===== config.mk =====
export PLATFORM = asap7
export DESIGN_NAME = two_mode_timer_core
export DESIGN_NICKNAME = d
export VERILOG_FILES = /design/src/rtl/two_mode_timer_core.sv
export SDC_FILE = /design/constraint.sdc
export NUM_CORES = 1
export LEC_CHECK = 0
export BUFFER_PORTS_ARGS = -buffer_cell BUFx2_ASAP7_75t_R
export CAP_MARGIN = 10
export CORE_MARGIN = 1.5
export CORE_UTILIZATION = 55
export CORNER = WC
export DETAILED_ROUTE_END_ITERATION = 6
export PLACE_DENSITY = 0.79
export SLEW_MARGIN = 20
export SYNTH_ARGS = -nofsm -noshare
export SYNTH_HDL_FRONTEND = slang
export SYNTH_SLANG_ARGS = --single-unit
export TNS_END_PERCENT = 1

===== constraint.sdc =====
# times in ps, capacitances in fF
create_clock -name clk -period 514 [get_ports clk]
set_input_delay 77.1 -clock clk [delete_from_list [all_inputs] [get_ports clk]]
set_output_delay 77.1 -clock clk [all_outputs]
set_load 0.5 [all_outputs]

===== src/rtl/two_mode_timer_core.sv =====
// Two-mode timer counting stage: count register, prescaler and IDLE/RUN/PAUSE/DONE control
// around an 8-bit ripple incrementor (stopwatch) and decrementor (countdown).

module two_mode_timer_incr8 (
   input  logic [7:0] a,
   output logic [7:0] y
);
   logic [7:0] carry;

   assign carry[0] = 1'b1;

   genvar gi;
   generate
      for (gi = 0; gi < 8; gi++) begin : g_bit
         assign y[gi] = a[gi] ^ carry[gi];
         if (gi < 7) begin : g_carry
            assign carry[gi+1] = a[gi] & carry[gi];
         end
      end
   endgenerate
endmodule

module two_mode_timer_decr8 (
   input  logic [7:0] a,
   output logic [7:0] y
);
   logic [7:0] borrow;

   assign borrow[0] = 1'b1;

   genvar gi;
   generate
      for (gi = 0; gi < 8; gi++) begin : g_bit
         assign y[gi] = a[gi] ^ borrow[gi];
         if (gi < 7) begin : g_borrow
            assign borrow[gi+1] = ~a[gi] & borrow[gi];
         end
      end
   endgenerate
endmodule

module two_mode_timer_core #(
   parameter int WIDTH    = 8,
   parameter int PRESCALE = 100
) (
   input  logic             clk,
   input  logic             rst,
   input  logic             mode,
   input  logic             load,
   input  logic [WIDTH-1:0] load_val,
   input  logic             start,
   input  logic             stop,
   output logic [WIDTH-1:0] count,
   output logic             tick,
   output logic             running,
   output logic             wrap,
   output logic             done
);
   localparam int PW = $clog2(PRESCALE);
   localparam logic [PW-1:0] PRESC_MAX = PW'(PRESCALE - 1);

   typedef enum logic [1:0] {
      IDLE  = 2'd0,
      RUN   = 2'd1,
      PAUSE = 2'd2,
      DONE  = 2'd3
   } state_t;

   state_t           state_reg, state_next;
   logic [WIDTH-1:0] count_reg, count_next;
   logic [PW-1:0]    presc_reg, presc_next;
   logic             wrap_reg, wrap_next;
   logic [7:0]       inc_val, dec_val;

   two_mode_timer_incr8 u_incr (
      .a (count_reg),
      .y (inc_val)
   );

   two_mode_timer_decr8 u_decr (
      .a (count_reg),
      .y (dec_val)
   );

   assign tick    = (state_reg == RUN) && (presc_reg == PRESC_MAX);
   assign count   = count_reg;
   assign running = (state_reg == RUN);
   assign done    = (state_reg == DONE);
   assign wrap    = wrap_reg;

   always_comb begin
      state_next = state_reg;
      count_next = count_reg;
      presc_next = presc_reg;
      wrap_next  = 1'b0;

      if (load) begin
         count_next = load_val;
         presc_next = '0;
         state_next = IDLE;
      end else begin
         case (state_reg)
            IDLE: begin
               if (start && !stop) begin
                  presc_next = '0;
                  state_next = (mode && count_reg == '0) ? DONE : RUN;
               end
            end
            PAUSE: begin
               if (start && !stop) begin
                  state_next = (mode && count_reg == '0) ? DONE : RUN;
               end
            end
            RUN: begin
               // A stop landing on a tick still completes that period; otherwise the
               // prescaler is frozen so a resume continues mid-period.
               if (tick) begin
                  presc_next = '0;
               end else if (!stop) begin
                  presc_next = presc_reg + 1'b1;
               end
               if (stop) begin
                  state_next = PAUSE;
               end
               if (tick) begin
                  if (!mode) begin
                     count_next = inc_val;
                     wrap_next  = (count_reg == 8'hFF);
                  end else if (count_reg <= 8'h01) begin
                     // Countdown never underflows: reaching (or sitting at) zero ends the run.
                     count_next = '0;
                     state_next = DONE;
                  end else begin
                     count_next = dec_val;
                  end
               end
            end
            DONE: begin
               state_next = DONE;
            end
            default: begin
               state_next = IDLE;
            end
         endcase
      end
   end

   always_ff @(posedge clk) begin
      if (rst) begin
         state_reg <= IDLE;
         count_reg <= '0;
         presc_reg <= '0;
         wrap_reg  <= 1'b0;
      end else begin
         state_reg <= state_next;
         count_reg <= count_next;
         presc_reg <= presc_next;
         wrap_reg  <= wrap_next;
      end
   end
endmodule

==> results_dict.tcl <==
set metrics [dict create \
    final_common_cell "BUFx2" \
    ios 26 \
    critical_path.cell_chain "OR4x1 > NOR2x1 > NAND2x1 > INVx4 > BUFx2" \
    design_area_um2 22.7 \
    netSwitchingFraction_pct 29.6 \
    timing.slew.headroom_pct 56.6 \
    syn_to_final_growth_pct 12.4 \
    routedWlPerCell_um 1.78 \
    fin_skew_ps 7.18 \
    crit_fanout 8 \
    ys_seq_elements 18 \
    drt_iter0_markers 59 \
    vias 1651 \
    p_per_area_nw_per_um2 3150 \
    critPathMaxStageDelay_ps 110 \
    setup_ws_ps 30.3 \
    worstPathArrival_ps 407 \
    clock-sinks 18 \
    critical_path_required_ps 437 \
    via_per_inst 7.06 \
    clkLatencyLatePin_ps 69 \
    power.switching_uw 21.2 \
    synth_fp_nets 185 \
    fmax_mhz 2070 \
    route.m4.wl_um 50 \
    holdCritPathClass "input port to flip-flop" \
    fin_hold_ws_ps 30.7 \
    core_region_area_um2 34.0 \
    end_kind "output pin" \
    crit_path_start_kind "flip-flop" \
    tightest_slew_ps 139 \
    htree_levels 1 \
    crit_family "simple AND/OR/NAND/NOR gates" \
    avgSynthCellArea_um2 0.118 \
    setup_viol 0 \
    synthesis.area_um2 20.2 \
    grt-ovfl-total 0 \
    cts_resized 0 \
    drive_gt1_share_pct 40.1 \
    cp_slowest_cell "DFFHQNx1" \
    wl_um 417 \
    grt_pass1_wl_um 653 \
    finalSetupTns_ps 0 \
    p_total_uw 71.4 \
    seqPwrFrac_pct 49.3 \
    cts_tree "built" \
    place.gp.congestion 0.541 \
    clkPwrFrac_pct 25.3 \
    rsz0062_at_grt "no" \
    ys_warn_count 1 \
    ys_async_sr_fraction_pct 0 \
    intPower_uw 50.0 \
    layout_common_cells "BUFx2 (31), INVx1 (20), DFFHQNx1 (18)" \
    cp_num_buf_inv 2 \
    io_buffer_count 25 \
    nFillCells 179 \
    crit_type "flip-flop to output pin" \
    first_global_vias 1456 \
    pre_cts_slack_ps 54.3 \
    drv_slew 0 \
    outcome "finished, final reports clean" \
    dieArea_um2 82.1 \
    min_period_over_period_pct 94.1 \
    placementRows 21 \
    cts-root-buf "BUFx2" \
    leakage_nw 268 \
    seq_area_frac_synth_pct 26.0 \
    die_w_um 9.06 \
    clk_pin_slew_ps 54 \
    antennaDiodeCount 0 \
    synthCells 171 \
    wl_m3_um 183 \
    initial_core_util_pct 59.4 \
    post_dp_cell_area_um2 22.4 \
    largest_reg_flops 8 \
    max-cap-violations 0 \
    synth_top_area_share_pct 26.0 \
    dr.pass1.iters 3 \
    vdd_drop_max_mv 1.24 \
    place_inst 230 \
    post-route-util_pct 66.8 \
    fin_crit_ps 484 \
    dieHeight_um 9.06 \
    synth_top_cell_by_area "DFFHQNx1" \
    cts_setup_buffers 0 \
    groute.usage.overall_pct 6.15 \
    synth_cell_types 35 \
    hold_violations 0 \
    synth_ff_type "DFFHQNx1" \
    ys_top_cells_by_area "DFFHQNx1 (26%), OA21x2 (6.1%), OA211x2 (5.2%)" \
    cts_buffer_depth 2 \
    dpl.hpwl_um 331 \
    hold_buffers 0 \
    grt_max_degree 12 \
    cts_buffers 3 \
    antenna_left 0 \
    combinationalPowerShare_pct 25.4 \
    drc 0 \
    nNetsFinal 207 \
    final_cells 234 \
    m2Wirelength_um 167 \
]
==> per-layer routing <==
layer	vias up	part of all wire, %	GRT usage (%)
M2	846	40	15.4
M5	0	3.6	1.54
M1	652	-	-
M3	135	44	11.1
M4	18	12	1.95
M6	0	0	0
M7	-	0	0
==> area by class of cell <==
| type | count | area, um^2 | area share [%] |
|---|---|---|---|
| Clock buffer | 4 | 0.335 | 1.48 |
| Timing Repair Buffer | 28 | 2.04 | 8.99 |
| Inverter | 24 | 1.14 | 5.01 |
| Sequential cell | 18 | 5.25 | 23.1 |
| Tap cell | 42 | 1.22 | 5.39 |
| Multi-Input combinational cell | 118 | 12.7 | 56.0 |
==> cell usage after synthesis, types with 5 or more instances <==
cell	number
OR3x1	9
AND3x1	8
OA211x2	9
AND4x1	5
DFFHQNx1	18
OA21x2	12
BUFx2	7
AND2x2	6
INVx1	20
AO21x1	8
NOR2x1	6
NAND2x1	11
==> worst paths after layout <==
kind,slack [ps],from,endpoint,cells after the start
worst max-delay path,30,presc_reg[5],tick,5
worst min-delay path,31,rst,count[6],2
worst max register to register,70,count[2],count[7],6
worst min register to register,114,count[6],count[6],1
==> power groups by stage <==
stage | registers (mW) | logic, mW | clock network [mW]
4_1_cts | 0.0352 | 0.0181 | 0.0184
5_1_grt | 0.0353 | 0.0189 | 0.0191
3_5_place_dp | 0.0366 | 0.0180 | 0
6_report | 0.0352 | 0.0181 | 0.0181
2_1_floorplan | 0.0362 | 0.0153 | 0
3_3_place_gp | 0.0365 | 0.0178 | 0
==> kinds of logic after synthesis <==
| kind of cell | share of synthesized area, % |
|---|---|
| AOI/OAI and AO/OA | 28.0 |
| DFF | 26.0 |
| xor gates and xnor gates | 3.18 |
| and+or+nand+nor | 31.8 |
| buffers and inverters | 11.0 |
(Power assumes the default switching activity.)
